`src/rtl/alu_operand_sequencer.sv`:
```
// Operand/opcode entry sequencer for the 2-bit ALU trainer: debounced button steps A, B, opcode,
// then captures the ALU result. Define ALU_CHAIN_EN to chain results back into operand A.
module alu_operand_sequencer #(
  parameter int WIDTH           = 2,
  parameter int SYNC_STAGES     = 2,
  parameter int DEBOUNCE_CYCLES = 16
) (
  input  logic             clk,
  input  logic             rst_n,
  input  logic [WIDTH-1:0] sw_data,
  input  logic             btn_next,
  input  logic [WIDTH-1:0] alu_result,
  output logic [WIDTH-1:0] alu_a,
  output logic [WIDTH-1:0] alu_b,
  output logic [1:0]       alu_op,
  output logic [WIDTH-1:0] result_q,
  output logic             result_valid,
  output logic             exec_pulse,
  output logic [2:0]       state_code
);

  localparam int CW = (DEBOUNCE_CYCLES > 1) ? $clog2(DEBOUNCE_CYCLES) : 1;
  localparam logic [CW-1:0] CNT_MAX = CW'(DEBOUNCE_CYCLES - 1);

  typedef enum logic [2:0] {
    S_A    = 3'd0,
    S_B    = 3'd1,
    S_OP   = 3'd2,
    S_EXEC = 3'd3,
    S_SHOW = 3'd4
  } state_t;

  logic [SYNC_STAGES-1:0] r_sync;
  logic                   w_sync;
  logic [CW-1:0]          r_deb_cnt;
  logic                   r_deb_level;
  logic                   r_deb_level_d;
  logic                   r_press;

  state_t                 r_state;
  logic [WIDTH-1:0]       r_a;
  logic [WIDTH-1:0]       r_b;
  logic [1:0]             r_op;
  logic [WIDTH-1:0]       r_result;
  logic                   r_valid;
  logic                   r_exec_pulse;

  always_ff @(posedge clk or negedge rst_n) begin
    if (!rst_n) begin
      r_sync <= '0;
    end else begin
      r_sync <= {r_sync[SYNC_STAGES-2:0], btn_next};
    end
  end

  assign w_sync = r_sync[SYNC_STAGES-1];

  // A level change is accepted only after DEBOUNCE_CYCLES consecutive mismatching cycles.
  always_ff @(posedge clk or negedge rst_n) begin
    if (!rst_n) begin
      r_deb_cnt     <= '0;
      r_deb_level   <= 1'b0;
      r_deb_level_d <= 1'b0;
      r_press       <= 1'b0;
    end else begin
      r_deb_level_d <= r_deb_level;
      r_press       <= r_deb_level & ~r_deb_level_d;
      if (w_sync != r_deb_level) begin
        if (r_deb_cnt == CNT_MAX) begin
          r_deb_level <= w_sync;
          r_deb_cnt   <= '0;
        end else begin
          r_deb_cnt <= r_deb_cnt + 1'b1;
        end
      end else begin
        r_deb_cnt <= '0;
      end
    end
  end

  // A press that lands in S_EXEC is dropped, not queued.
  always_ff @(posedge clk or negedge rst_n) begin
    if (!rst_n) begin
      r_state      <= S_A;
      r_a          <= '0;
      r_b          <= '0;
      r_op         <= '0;
      r_result     <= '0;
      r_valid      <= 1'b0;
      r_exec_pulse <= 1'b0;
    end else begin
      r_exec_pulse <= 1'b0;
      case (r_state)
        S_A: begin
          if (r_press) begin
            r_a     <= sw_data;
            r_state <= S_B;
          end
        end
        S_B: begin
          if (r_press) begin
            r_b     <= sw_data;
            r_state <= S_OP;
          end
        end
        S_OP: begin
          if (r_press) begin
            r_op    <= sw_data[1:0];
            r_state <= S_EXEC;
          end
        end
        S_EXEC: begin
          r_result     <= alu_result;
          r_valid      <= 1'b1;
          r_exec_pulse <= 1'b1;
          r_state      <= S_SHOW;
        end
        S_SHOW: begin
          if (r_press) begin
            r_valid <= 1'b0;
`ifdef ALU_CHAIN_EN
            r_a     <= r_result;
            r_state <= S_B;
`else
            r_state <= S_A;
`endif
          end
        end
        default: r_state <= S_A;
      endcase
    end
  end

  assign alu_a        = r_a;
  assign alu_b        = r_b;
  assign alu_op       = r_op;
  assign result_q     = r_result;
  assign result_valid = r_valid;
  assign exec_pulse   = r_exec_pulse;
  assign state_code   = r_state;

endmodule

```
`config.mk`:
```
export PLATFORM = asap7
export DESIGN_NAME = alu_operand_sequencer
export DESIGN_NICKNAME = d
export VERILOG_FILES = /design/src/rtl/alu_operand_sequencer.sv
export SDC_FILE = /design/constraint.sdc
export NUM_CORES = 1
export LEC_CHECK = 0
export BUFFER_PORTS_ARGS = -buffer_cell BUFx2_ASAP7_75t_R
export CAP_MARGIN = 10
export CORE_MARGIN = 1.2
export CORE_UTILIZATION = 52
export CORNER = WC
export DETAILED_ROUTE_END_ITERATION = 7
export PLACE_DENSITY_LB_ADDON = 0.15
export RECOVER_POWER = 100
export SYNTH_ARGS = -nofsm -noshare
export SYNTH_HDL_FRONTEND = slang
export SYNTH_SLANG_ARGS = --single-unit
```
`constraint.sdc`:
```
# times in ps, capacitances in fF
create_clock -name clk -period 654 [get_ports clk]
set_input_delay 65.4 -clock clk [delete_from_list [all_inputs] [get_ports clk]]
set_output_delay 65.4 -clock clk [all_outputs]
set_load 5 [all_outputs]
```
======== Word level (Yosys, flattened, before mapping) ========
Index checks and enable logic that the tools add are counted.
storage, ports and cells
  input bits .............................. 7
  logic and storage cells ................. 43
  flip-flop bits (word level) ............. 22
  output and inout port bits .............. 13
operators by class
  muxes and demuxes ....................... 10
  reduce and logical (&&, ||, !) cells .... 8
  $add $sub $neg .......................... 1
  bitwise logic cells ..................... 2
  eq/ne operators ......................... 10
operator list
  cell                                                  count
  case mux 3 bit (5 select lines)                       1
  2-to-1 mux 3 bit                                      4
  AND reduction 2 bit                                   5
  2-to-1 mux 4 bit                                      2
  != test 2 bit (second input constant)                 4
  equality test 3 x 2 -> 1 bit (second input constant)  2
  adder 4 x 1 -> 4 bit (second input constant)          1
  equality test 4 bit (second input constant)           1
  AND reduction 4 bit                                   1
  equality test 3 x 1 -> 1 bit (second input constant)  1
  equality test 3 bit (second input constant)           1
  logical NOT 3 bit                                     1
  2-to-1 mux 1 bit                                      2
  case mux 1 bit (2 select lines)                       1
  nonzero test 2 bit                                    1
  AND 1 bit                                             1
  != test 1 bit                                         1
  inverter 1 bit                                        1

======== Logic depth before layout (Yosys ltp) ========
Gate-level depths: netlist (run 1).
  depth in word-level cells ............... 3
  depth in mapped cells ................... 4
  mapped depth without buffers ............ 3

======== Worst setup path before layout (run 1) ========
Ideal clock, no wire load.
  path type ............................... reg-to-reg
  from .................................... reg r_press
  to ...................................... reg r_a[0] (netlist: alu_a[0])
  clock period less this slack ............ 289.2 ps
  path buffers ............................ 0
  arrival time ............................ 254.2 ps
  path slack .............................. 364.8 ps
  library setup time ...................... 35.0 ps
  stages on the path, launching flop included .. 4
  required time ........................... 619.0 ps
  path through ............................ DFFASRHQNx1 -> INVx1 -> AND5x1 -> AO21x1
between the ends
  word-level cells in the longest chain between the ends .. 1
RTL lines
  item                           RTL line  RTL
  from (decl)                    38        logic r_press;
  from (signal assigned)         67        r_press <= r_deb_level & ~r_deb_level_d;
  AND reduction 2 bit (no line)  -
  to (signal assigned)           96        r_a <= sw_data;
  to (decl)                      41        logic [WIDTH-1:0] r_a;
No other way between the ends.
A chain may end at the register's enable or synchronous reset.

======== Worst setup path in the final report (run 1) ========
  from .................................... reg r_state[0] (netlist: state_code[0])
  to ...................................... out state_code[0]
RTL lines
  item                    RTL line  RTL
  from (decl)             40        state_t r_state;
  from (signal assigned)  84        r_state <= S_A;
  from (signal assigned)  97        r_state <= S_B;
  from (signal assigned)  103       r_state <= S_OP;
  to (decl)               19        output logic [2:0] state_code
No word-level cell between the ends.

==> qor.txt, run 1 <==
Worst-Skew Late Latency: 71 ps
Complex-gate fraction of the synthesized area: 9.949%
Kind of critical path: register to output port
CTS Buffer Depth: 2
Status: finished clean
Area delta synth->final: 21.84%
All-Layer GR Usage: 5.026%
Multi-input gate area: 4.476 µm²
Largest net degree at the start of global routing: 23
Num ports: 20
FFs w/ async S/R, synth: 100.0%
H-tree levels: 1
Detailed Route WL: 226 µm
Max Cap Viol: 0
Post-DRT Antenna Nets: 0
Main combinational cell family by area after synthesis: simple AND/OR/NAND/NOR gates
Post-Syn Area: 14.22 µm²
LEAKAGE: 0.1713 µW
FP Rows: 18
Core area: 25.19 µm²
Synthesized flop and latch total: 22
Clock share of power: 37.0%
TritonRoute pass-1 iters: 3
Fillers: 126
Final GP Congestion: 0.4868
Simple-gate share of the synthesized area: 19.28%
Final setup margin: 223.2 ps
Final Instance Area: 17.32 µm²
Ranking of synthesized cells by area: DFFASRHQNx1 (59%), OA21x2 (6.5%), INVx1 (4.3%)
Mapped Cells: 89
Ys flop type: DFFASRHQNx1
Worst slack, placed: 340.0 ps
Synth area leader: DFFASRHQNx1
Unrepaired setup endpoints after global routing: false
Non-filler cells, final: 165
Crit path capture type: output port
Reg area: 8.340 µm²
Drt wl/cell: 1.370 µm
Most common cell in the netlist: DFFASRHQNx1
Placed Instances: 160
Die ar.: 58.19 µm²
Share of post-route cells with drive strength above 1: 32.56%
F_max: 2321 MHz
Library cells used by synthesis: 21
Yosys top cell area share: 58.67%
DRC Markers: 0
Worst VDD drop: 1.417 mV
Synth top cells by count: DFFASRHQNx1 (22), INVx1 (14), OA21x2 (9)
CTS tree: done
Setup TNS: 0 ps
Total grt overflow: 0
Relative slew slack: 55.00%
Drt first-iter violations: 39
Min-Delay Path Class: input pin to asynchronous set/reset pin
Vias in the first global route: 833
DP Area: 17.04 µm²
Worst-path maximum fanout: 11
Nets@finish: 137
Die Wd: 7.628 µm
CTS Buf Count: 3
DRT M2 WL: 92 µm
Fin. Hold Viols: 0
Synth warn: 1
Die Span Y: 7.628 µm
Final Util: 68.75%
Final Cycle Share: 65.87%
Power density over the cells: 2163 mW/mm²
Adder-Cell Fraction of Synth Area: 0%
Flop-to-flop setup slack: 289 ps
Fin Clk Skew: 7.129 ps
CP Data Arrival Time: 365 ps
Register area share after synthesis: 58.67%
Avg Vias per Cell: 5.636
Crit start category: register
TritonCTS sink count: 22
Post-Syn Area per Cell: 0.1597 µm²
Max layer used: M5
Reg power frac: 52.4%
Post-layout minimum cycle time: 430.8 ps
M3 wire len: 100 µm
CP Data Required Time: 589 ps
Comb power frac: 10.7%
Xor/xnor share of the synthesized area: 2.256%
Vias: 930
Root buffer cell: BUFx2
Setup Viol. Count Final: 0
Port-buffer cells: 19
First-pass GRT wire length: 379 µm
Switching Share: 33.90%
M4 WL post-DR: 22 µm
Worst-Margin Slew: 144.0 ps
Switch Pwr: 12.70 µW
# diodes: 0
Final Max Slew Viols: 0
Clk slew on worst S/H paths: 59 ps
Post-detail-place hpwl: 165.2 µm
Initial Util: 56.43%
Internal power: 24.59 µW
Post-CTS sizing: 0
## registers in the layout, summed over array words and instances, names as in the netlist
| register | cells |
|---|---|
| r_deb_level | 1 |
| r_sync | 2 |
| exec_pulse | 1 |
| alu_a | 2 |
| result_valid | 1 |
| r_press | 1 |
| r_deb_cnt | 4 |
| r_deb_level_d | 1 |
| result_q | 2 |
| state_code | 3 |
| alu_b | 2 |
| alu_op | 2 |
## worst max-delay path, stage by stage (launching register included)
cell and delay [ps]:
DFFASRHQNx1 147, INVx1 80, BUFx2 65
## cell type report
cell class,instances,share of cell area (%)
Clock buffer,3,1.263
Timing Repair Buffer,20,8.418
Tie cell,22,5.556
Tap cell,36,6.061
Sequential cell,22,48.15
Clock inverter,1,0.4209
Inverter,17,4.293
Multi-Input combinational cell,44,25.84
## power groups by stage
stage                     Clock (µW)  Combinational, µW  Sequential, µW
final                           13.9               3.99            19.6
after detailed placement           0               3.88            20.3
after global placement             0               3.86            20.2
after global routing            15.0               4.31            19.7
after CTS                       14.0               3.97            19.6
after floorplan                    0               2.72            20.0
## logic make-up after synthesis
group / Yosys count
AOI/OAI and AO/OA: 14
xor gates and xnor gates: 2
buffers and inverters: 22
DFF: 22
other: 1
and+or+nand+nor: 28
## final timing paths
path | to | from | depth (start not counted)
worst max-delay path | state_code[0] | state_code[0] | 2
worst min-delay path | alu_op[0] | rst_n | 1
worst max register to register | result_q[0] | state_code[0] | 3
worst min register to register | r_sync[1] | r_sync[0] | 1
max in group asynchronous | r_sync[0] | rst_n | 1
min in group clk | r_sync[0] | btn_next | 2
## routing by layer
layer	GRT usage (%)	up-vias
M2	12.27	508
M6	0	0
M7	0	-
M4	1.905	12
M3	8.320	54
M1	-	356
M5	2.531	0
## placed cells by master (no fill, tap or decap), types with 2 or more instances in the layout
cell type and count:
AND2x2 5, TIEHIx1 22, AND3x1 5, DFFASRHQNx1 22
INVx1 17, OR5x1 4, OA21x2 9, OR4x1 5
AND5x1 2, NAND2x1 2, AND4x1 3, BUFx2 23
XOR2x2 2, AO21x1 3
## metrics by stage
stage / power, µW / hold WS (ps)
after CTS: 37.65 / 2.644
final: 37.46 / 3.095
after floorplan: 22.77 / 37.15
after global routing: 38.96 / 2.986
after detailed placement: 24.15 / 68.56
after global placement: 24.11 / 67.96
## what timing repair did
item,in CTS,in global routing
setup buffers,0,0
hold buffers,1,0
hold endpoints to repair,1,0
Note: power is estimated with default switching activity, not from simulation.
==> run 2: changes to the inputs <==
--- a/config.mk
+++ b/config.mk
@@ -8,7 +8,7 @@
 export BUFFER_PORTS_ARGS = -buffer_cell BUFx2_ASAP7_75t_R
 export CAP_MARGIN = 10
 export CORE_MARGIN = 1.2
-export CORE_UTILIZATION = 52
+export CORE_UTILIZATION = 49
 export CORNER = WC
 export DETAILED_ROUTE_END_ITERATION = 7
 export PLACE_DENSITY_LB_ADDON = 0.15
==> constraint.sdc (replaced) <==
# times in ps, capacitances in fF
create_clock -name clk -period 354 [get_ports clk]
set_input_delay 35.4 -clock clk [delete_from_list [all_inputs] [get_ports clk]]
set_output_delay 35.4 -clock clk [all_outputs]
set_load 5 [all_outputs]
==> run 2 against run 1 <==
  * Via count increased by 6.2%
  * Cell area grew 4.5%
  * Clock skew is 0.45 ps lower
  * Combinational power is 110% higher
  * Non-clock buffer count up 9
  * Worst hold slack better by 16 ps
  * Core utilization decreased by 2.1 points
  * Power rose by 86%
  * Critical endpoint is now state_code[1]
  * Largest power group unchanged
==> qor.txt, run 2 (synthesis results as in run 1) <==
Status: finished clean
Detailed Route WL: 238 µm (+5.3%)
Post-detail-place hpwl: 179.7 µm (+8.8%)
Reg power frac: 51.8% (-0.6 points)
Switching Share: 33.56% (-0.34 points)
Setup Viol. Count Final: 0 (unchanged)
Placed Instances: 165 (+3.1%)
Flop-to-flop setup slack: 60 ps (-230 ps)
Unrepaired setup endpoints after global routing: false
# diodes: 0 (unchanged)
Worst r2r path cells: 3 (unchanged)
Die Wd: 7.786 µm (+2.1%)
Internal power: 45.98 µW (+87%)
Non-filler cells, final: 176 (+6.7%)
Largest Register: r_deb_cnt
Setup TNS: 0 ps (unchanged)
Share of post-route cells with drive strength above 1: 38.41% (+5.8 points)
F_max: 3034 MHz
Post-layout minimum cycle time: 329.6 ps
Final Max Slew Viols: 0 (unchanged)
Reg area: 8.340 µm² (unchanged)
LEAKAGE: 0.1865 µW (+8.9%)
CP Data Required Time: 319 ps (-270 ps)
Max Cap Viol: 0 (unchanged)
Worst-Margin Slew: 142.3 ps (-1.656 ps)
Most common cell after layout, fill and taps aside: BUFx2
Post-DRT Antenna Nets: 0 (unchanged)
Vias: 988 (+6.2%)
Drt wl/cell: 1.352 µm (-1.3%)
Min-Delay Path Class: input pin to asynchronous set/reset pin
Clk slew on worst S/H paths: 57 ps (-2 ps)
Port-buffer cells: 19 (unchanged)
DRC Markers: 0 (unchanged)
Multi-input gate area: 4.476 µm² (unchanged)
Root buffer cell: BUFx2
Worst VDD drop: 2.131 mV (+50%)
Die ar.: 60.62 µm² (+4.2%)
Crit start category: register
Comb power frac: 12.0% (+1.3 points)
Kind of cell adding the most delay to the critical path: buffers and inverters
Post-CTS sizing: 0 (unchanged)
CP max stage cell: DFFASRHQNx1
Die Span Y: 7.786 µm (+2.1%)
Num ports: 20 (unchanged)
Total grt overflow: 0 (unchanged)
WP buf/inv: 2 (unchanged)
Clock share of power: 36.3% (-0.7 points)
R2R Path End: result_q[1]
Nets@finish: 146 (+6.6%)
Final setup margin: 24.35 ps (-198.9 ps)
Reg2Reg Launch Point: state_code[1]
Power density over the cells: 3841 mW/mm² (+78%)
TritonRoute pass-1 iters: 2 (-1)
Vias in the first global route: 903 (+8.4%)
Worst-Skew Late Latency: 71 ps (about the same)
Worst slack, placed: 69.22 ps (-270.7 ps)
First-pass GRT wire length: 402 µm (+6.1%)
Fin. Hold Viols: 0 (unchanged)
Fin Clk Skew: 6.683 ps (-0.4465 ps)
Avg Vias per Cell: 5.614 (-0.40%)
Commonest cells after routing, fill and taps aside: BUFx2 (32), DFFASRHQNx1 (22), TIEHIx1 (22), INVx1 (15), OA21x2 (9)
Relative slew slack: 55.52% (+0.52 points)
Switch Pwr: 23.32 µW (+84%)
H-tree levels: 1 (unchanged)
CTS Buffer Depth: 2 (unchanged)
All-Layer GR Usage: 5.214% (+0.19 points)
Initial Util: 52.36% (-4.1 points)
CTS tree: done
CP Data Arrival Time: 294 ps (-71 ps)
Total power: 69.49 µW (+86%)
CP Cell Sequence: INVx1 > BUFx2
Final GP Congestion: 0.4678 (-3.9%)
TritonCTS sink count: 22 (unchanged)
Fillers: 141 (+12%)
Kind of critical path: register to output port
Largest net degree at the start of global routing: 23 (unchanged)
Final Cycle Share: 93.12%
Max reg flops: 4 (unchanged)
Drt first-iter violations: 15 (-62%)
Area delta synth->final: 27.28%
Core area: 27.15 µm² (+7.8%)
Crit path capture type: output port
Worst-path maximum fanout: 9 (-2)
Largest stage delay, worst path: 105 ps (-42 ps)
CTS Buf Count: 3 (unchanged)
FP Rows: 19 (+1)
-- run 2: worst max path at each step --
stage                  start       endpoint  slack (ps)  cells after the start
4_1_cts        state_code[2]  state_code[2]           2                      2
3_3_place_gp   state_code[2]  state_code[2]          75                      3
2_1_floorplan        r_press       alu_a[0]          65                      3
5_1_grt        state_code[1]  state_code[1]           9                      2
6_report       state_code[1]  state_code[1]          24                      2
3_5_place_dp   state_code[2]       alu_b[1]          69                      3
-- run 2: per-layer routing --
layer  vias up  share of wire [%]  routed length, µm  global-route usage [%]
M6           0                  0                  0                       0
M5           0                2.9                  7                   2.137
M2         548                 38                 91                   11.32
M1         374                  -                  -                       -
M7           -                  0                  0                       0
M3          57                 47                112                   9.979
M4           9                 11                 27                   2.292
-- run 2: worst min-delay path, delay by kind of cell --
kind     cells  cell delay, ps
buf+inv      3             113
-- run 2: final cells by class --
type	instances	area share [%]
multi-input combinational	44	24.74
inverter	17	4.432
clock buffer	3	1.209
tie	22	5.318
clock inverter	1	0.4029
sequential	22	46.09
timing repair buffer	29	11.68
tap	38	6.124
-- run 2: repair_timing --
item                                   CTS  global route
setup buffers                            0             2
endpoints found under the hold margin   23             1
hold buffers                             4             1
setup endpoints to repair                0             1
-- run 2: power by group through the flow --
stage	combinational [µW]	clock [µW]	sequential, µW
after CTS	8.12	25.9	36.0
after global routing	8.90	27.8	36.1
after detailed placement	7.55	0	37.2
after global placement	7.46	0	37.1
final	8.33	25.2	36.0
after floorplan	4.92	0	37.0
-- run 2: metrics by stage --
| step | utilization, % | instance area (µm²) | hold slack [ps] |
|---|---|---|---|
| 2_1_floorplan | - | 15.13 | 7.152 |
| 3_3_place_gp | 63.80 | 17.32 | 42.30 |
| 3_5_place_dp | 63.80 | 17.32 | 42.37 |
| 4_1_cts | 65.95 | 17.90 | 3.792 |
| 5_1_grt | 66.65 | 18.09 | 14.75 |
| 6_report | 66.65 | 18.09 | 19.35 |
==> run 3: changes to the inputs <==
--- a/config.mk
+++ b/config.mk
@@ -8,7 +8,7 @@
 export BUFFER_PORTS_ARGS = -buffer_cell BUFx2_ASAP7_75t_R
 export CAP_MARGIN = 10
 export CORE_MARGIN = 1.2
-export CORE_UTILIZATION = 49
+export CORE_UTILIZATION = 52
 export CORNER = WC
 export DETAILED_ROUTE_END_ITERATION = 7
 export PLACE_DENSITY_LB_ADDON = 0.15
==> constraint.sdc (replaced) <==
# times in ps, capacitances in fF
create_clock -name clk -period 325 [get_ports clk]
set_input_delay 32.5 -clock clk [delete_from_list [all_inputs] [get_ports clk]]
set_output_delay 32.5 -clock clk [all_outputs]
set_load 5 [all_outputs]
==> run 3 against run 2 <==
  * Clock-buffer cell count stayed put
  * Flip-flop and latch count is the same
  * Wire length increased by 2.1%
  * Core utilization is 5.1 points higher
  * Setup slack worse by 4.9 ps
  * Non-clock buffer count unchanged
  * First-iteration DRC count down 27%
  * Sequential power is 8.9% higher
  * Register-to-register slack lost 25 ps
==> qor.txt, run 3 (synthesis results as in run 1) <==
M3 wire len: 124 µm (+11%)
M4 WL post-DR: 24 µm (-11%)
Final setup margin: 19.43 ps (-4.925 ps)
Share of post-route cells with drive strength above 1: 39.13% (+0.72 points)
Die Span Y: 7.628 µm (-2.0%)
All-Layer GR Usage: 5.512% (+0.30 points)
Num ports: 20 (unchanged)
Fin Clk Skew: 6.881 ps (+0.1983 ps)
Clk slew on worst S/H paths: 60 ps (+2 ps)
Core area: 25.19 µm² (-7.2%)
Worst-path maximum fanout: 10 (+1)
Die Wd: 7.628 µm (-2.0%)
Largest stage delay, worst path: 115 ps (+10 ps)
Port-buffer cells: 19 (unchanged)
Relative slew slack: 54.84% (-0.68 points)
F_max: 3273 MHz
Root buffer cell: BUFx2
TritonCTS sink count: 22 (unchanged)
Post-layout minimum cycle time: 305.6 ps
H-tree levels: 1 (unchanged)
CP Data Arrival Time: 273 ps (-21 ps)
LEAKAGE: 0.1885 µW (+1.0%)
Detailed Route WL: 243 µm (+2.1%)
Crit path capture type: output port
CTS tree: done
Die ar.: 58.19 µm² (-4.0%)
Crit path from: state_code[0]
Vias: 987 (-0.10%)
Drt first-iter violations: 11 (-4)
Area delta synth->final: 27.07%
Total power: 75.94 µW (+9.3%)
Initial Util: 56.43% (+4.1 points)
Final Max Slew Viols: 0 (unchanged)
# diodes: 0 (unchanged)
WP buf/inv: 2 (unchanged)
Worst slack, placed: 38.63 ps (-30.59 ps)
Max reg flops: 4 (unchanged)
Worst VDD drop: 2.800 mV (+31%)
CP Data Required Time: 293 ps (-26 ps)
Commonest cells after routing, fill and taps aside: BUFx2 (32), DFFASRHQNx1 (22), TIEHIx1 (22), INVx1 (14), OA21x2 (9)
FP Rows: 18 (-1)
Reg2Reg Launch Point: state_code[1]
Final Cycle Share: 94.02%
Drt wl/cell: 1.397 µm (+3.3%)
Kind of cell adding the most delay to the critical path: flip-flops
Multi-input gate area: 4.476 µm² (unchanged)
Nets@finish: 146 (unchanged)
TritonRoute pass-1 iters: 3 (+1)
Reg area: 8.340 µm² (unchanged)
Setup Viol. Count Final: 0 (unchanged)
CP max stage cell: DFFASRHQNx1
Worst-Skew Late Latency: 70 ps (about the same)
Hold_ws: 16.70 ps (-2.644 ps)
First-pass GRT wire length: 423 µm (+5.2%)
CP Cell Sequence: INVx3 > BUFx2
Kind of critical path: register to output port
Unrepaired setup endpoints after global routing: false
Crit start category: register
Final Util: 71.70% (+5.1 points)
Fin. Hold Viols: 0 (unchanged)
Largest Register: r_deb_cnt
Most common cell after layout, fill and taps aside: BUFx2
Post-detail-place hpwl: 185.8 µm (+3.4%)
DRC Markers: 0 (unchanged)
Avg Vias per Cell: 5.672 (+1.0%)
Min-Delay Path Class: input pin to register
Status: finished clean
Final GP Congestion: 0.4924 (+5.3%)
Vias in the first global route: 950 (+5.2%)
Setup TNS: 0 ps (unchanged)
CTS Buf Count: 3 (unchanged)
Post-DRT Antenna Nets: 0 (unchanged)
DRT M2 WL: 86 µm (-5.5%)
Max Cap Viol: 0 (unchanged)
Largest net degree at the start of global routing: 23 (unchanged)
Worst-Margin Slew: 144.5 ps (+2.164 ps)
CTS Buffer Depth: 2 (unchanged)
Total grt overflow: 0 (unchanged)
Power density over the cells: 4204 mW/mm² (+9.5%)
Hold Crit Start: sw_data[0]
Fillers: 151 (+7.1%)
-- run 3: cell count changes in the layout (fill, tap and decap cells not counted) --
cell / change
INVx1: -1
INVx3: +1
-- run 3: worst paths after layout --
check / endpoint / depth (start not counted) / slack, ps
setup / recovery: state_code[0] / 2 / 19
hold / removal: alu_a[0] / 3 / 17
setup reg to reg: result_q[0] / 4 / 34
hold reg to reg: r_sync[1] / 1 / 69
max in group asynchronous: result_valid / 3 / 266
min in group asynchronous: alu_b[1] / 3 / 17
-- run 3: layout make-up --
cell class,instances,share of cell area (%)
clock buffers,3,1.211
clock inverters,1,0.4036
inverters,17,4.600
multi-input cells,44,24.78
flip-flops and latches,22,46.17
well taps,36,5.811
tie cells,22,5.327
repair buffers,29,11.70
-- run 3: power breakdown --
part / internal [µW] / leakage (µW) / switching (µW)
clock: 8.57 / 0.00389 / 19.1
sequential: 37.9 / 0.0417 / 1.27
combinational: 3.63 / 0.143 / 5.34
-- run 3: repair_timing --
action | in CTS | in global routing
gates resized for setup | 0 | 0
hold endpoints to repair | 23 | 1
setup endpoints to repair | 2 | 0
hold buffers | 4 | 1
setup buffers | 2 | 0
-- run 3: worst register-to-register path, stage delays in order (launching register included) --
cell,delay (ps)
DFFASRHQNx1,114
BUFx2,50
BUFx2,41
OR4x1,58
OA21x2,29
-- run 3: per-stage QoR --
step           instances  instance area [µm²]
2_1_floorplan        110                15.13
3_3_place_gp         163                17.26
3_5_place_dp         163                17.26
4_1_cts              173                17.99
5_1_grt              174                18.06
6_report             174                18.06
-- run 3: routing by layer --
metal  track usage [%]  share of wire [%]
M4               1.835                9.9
M3               10.64                 51
M6                   0                  0
M2               12.65                 35
M7                   0                  0
M5               1.952                3.3
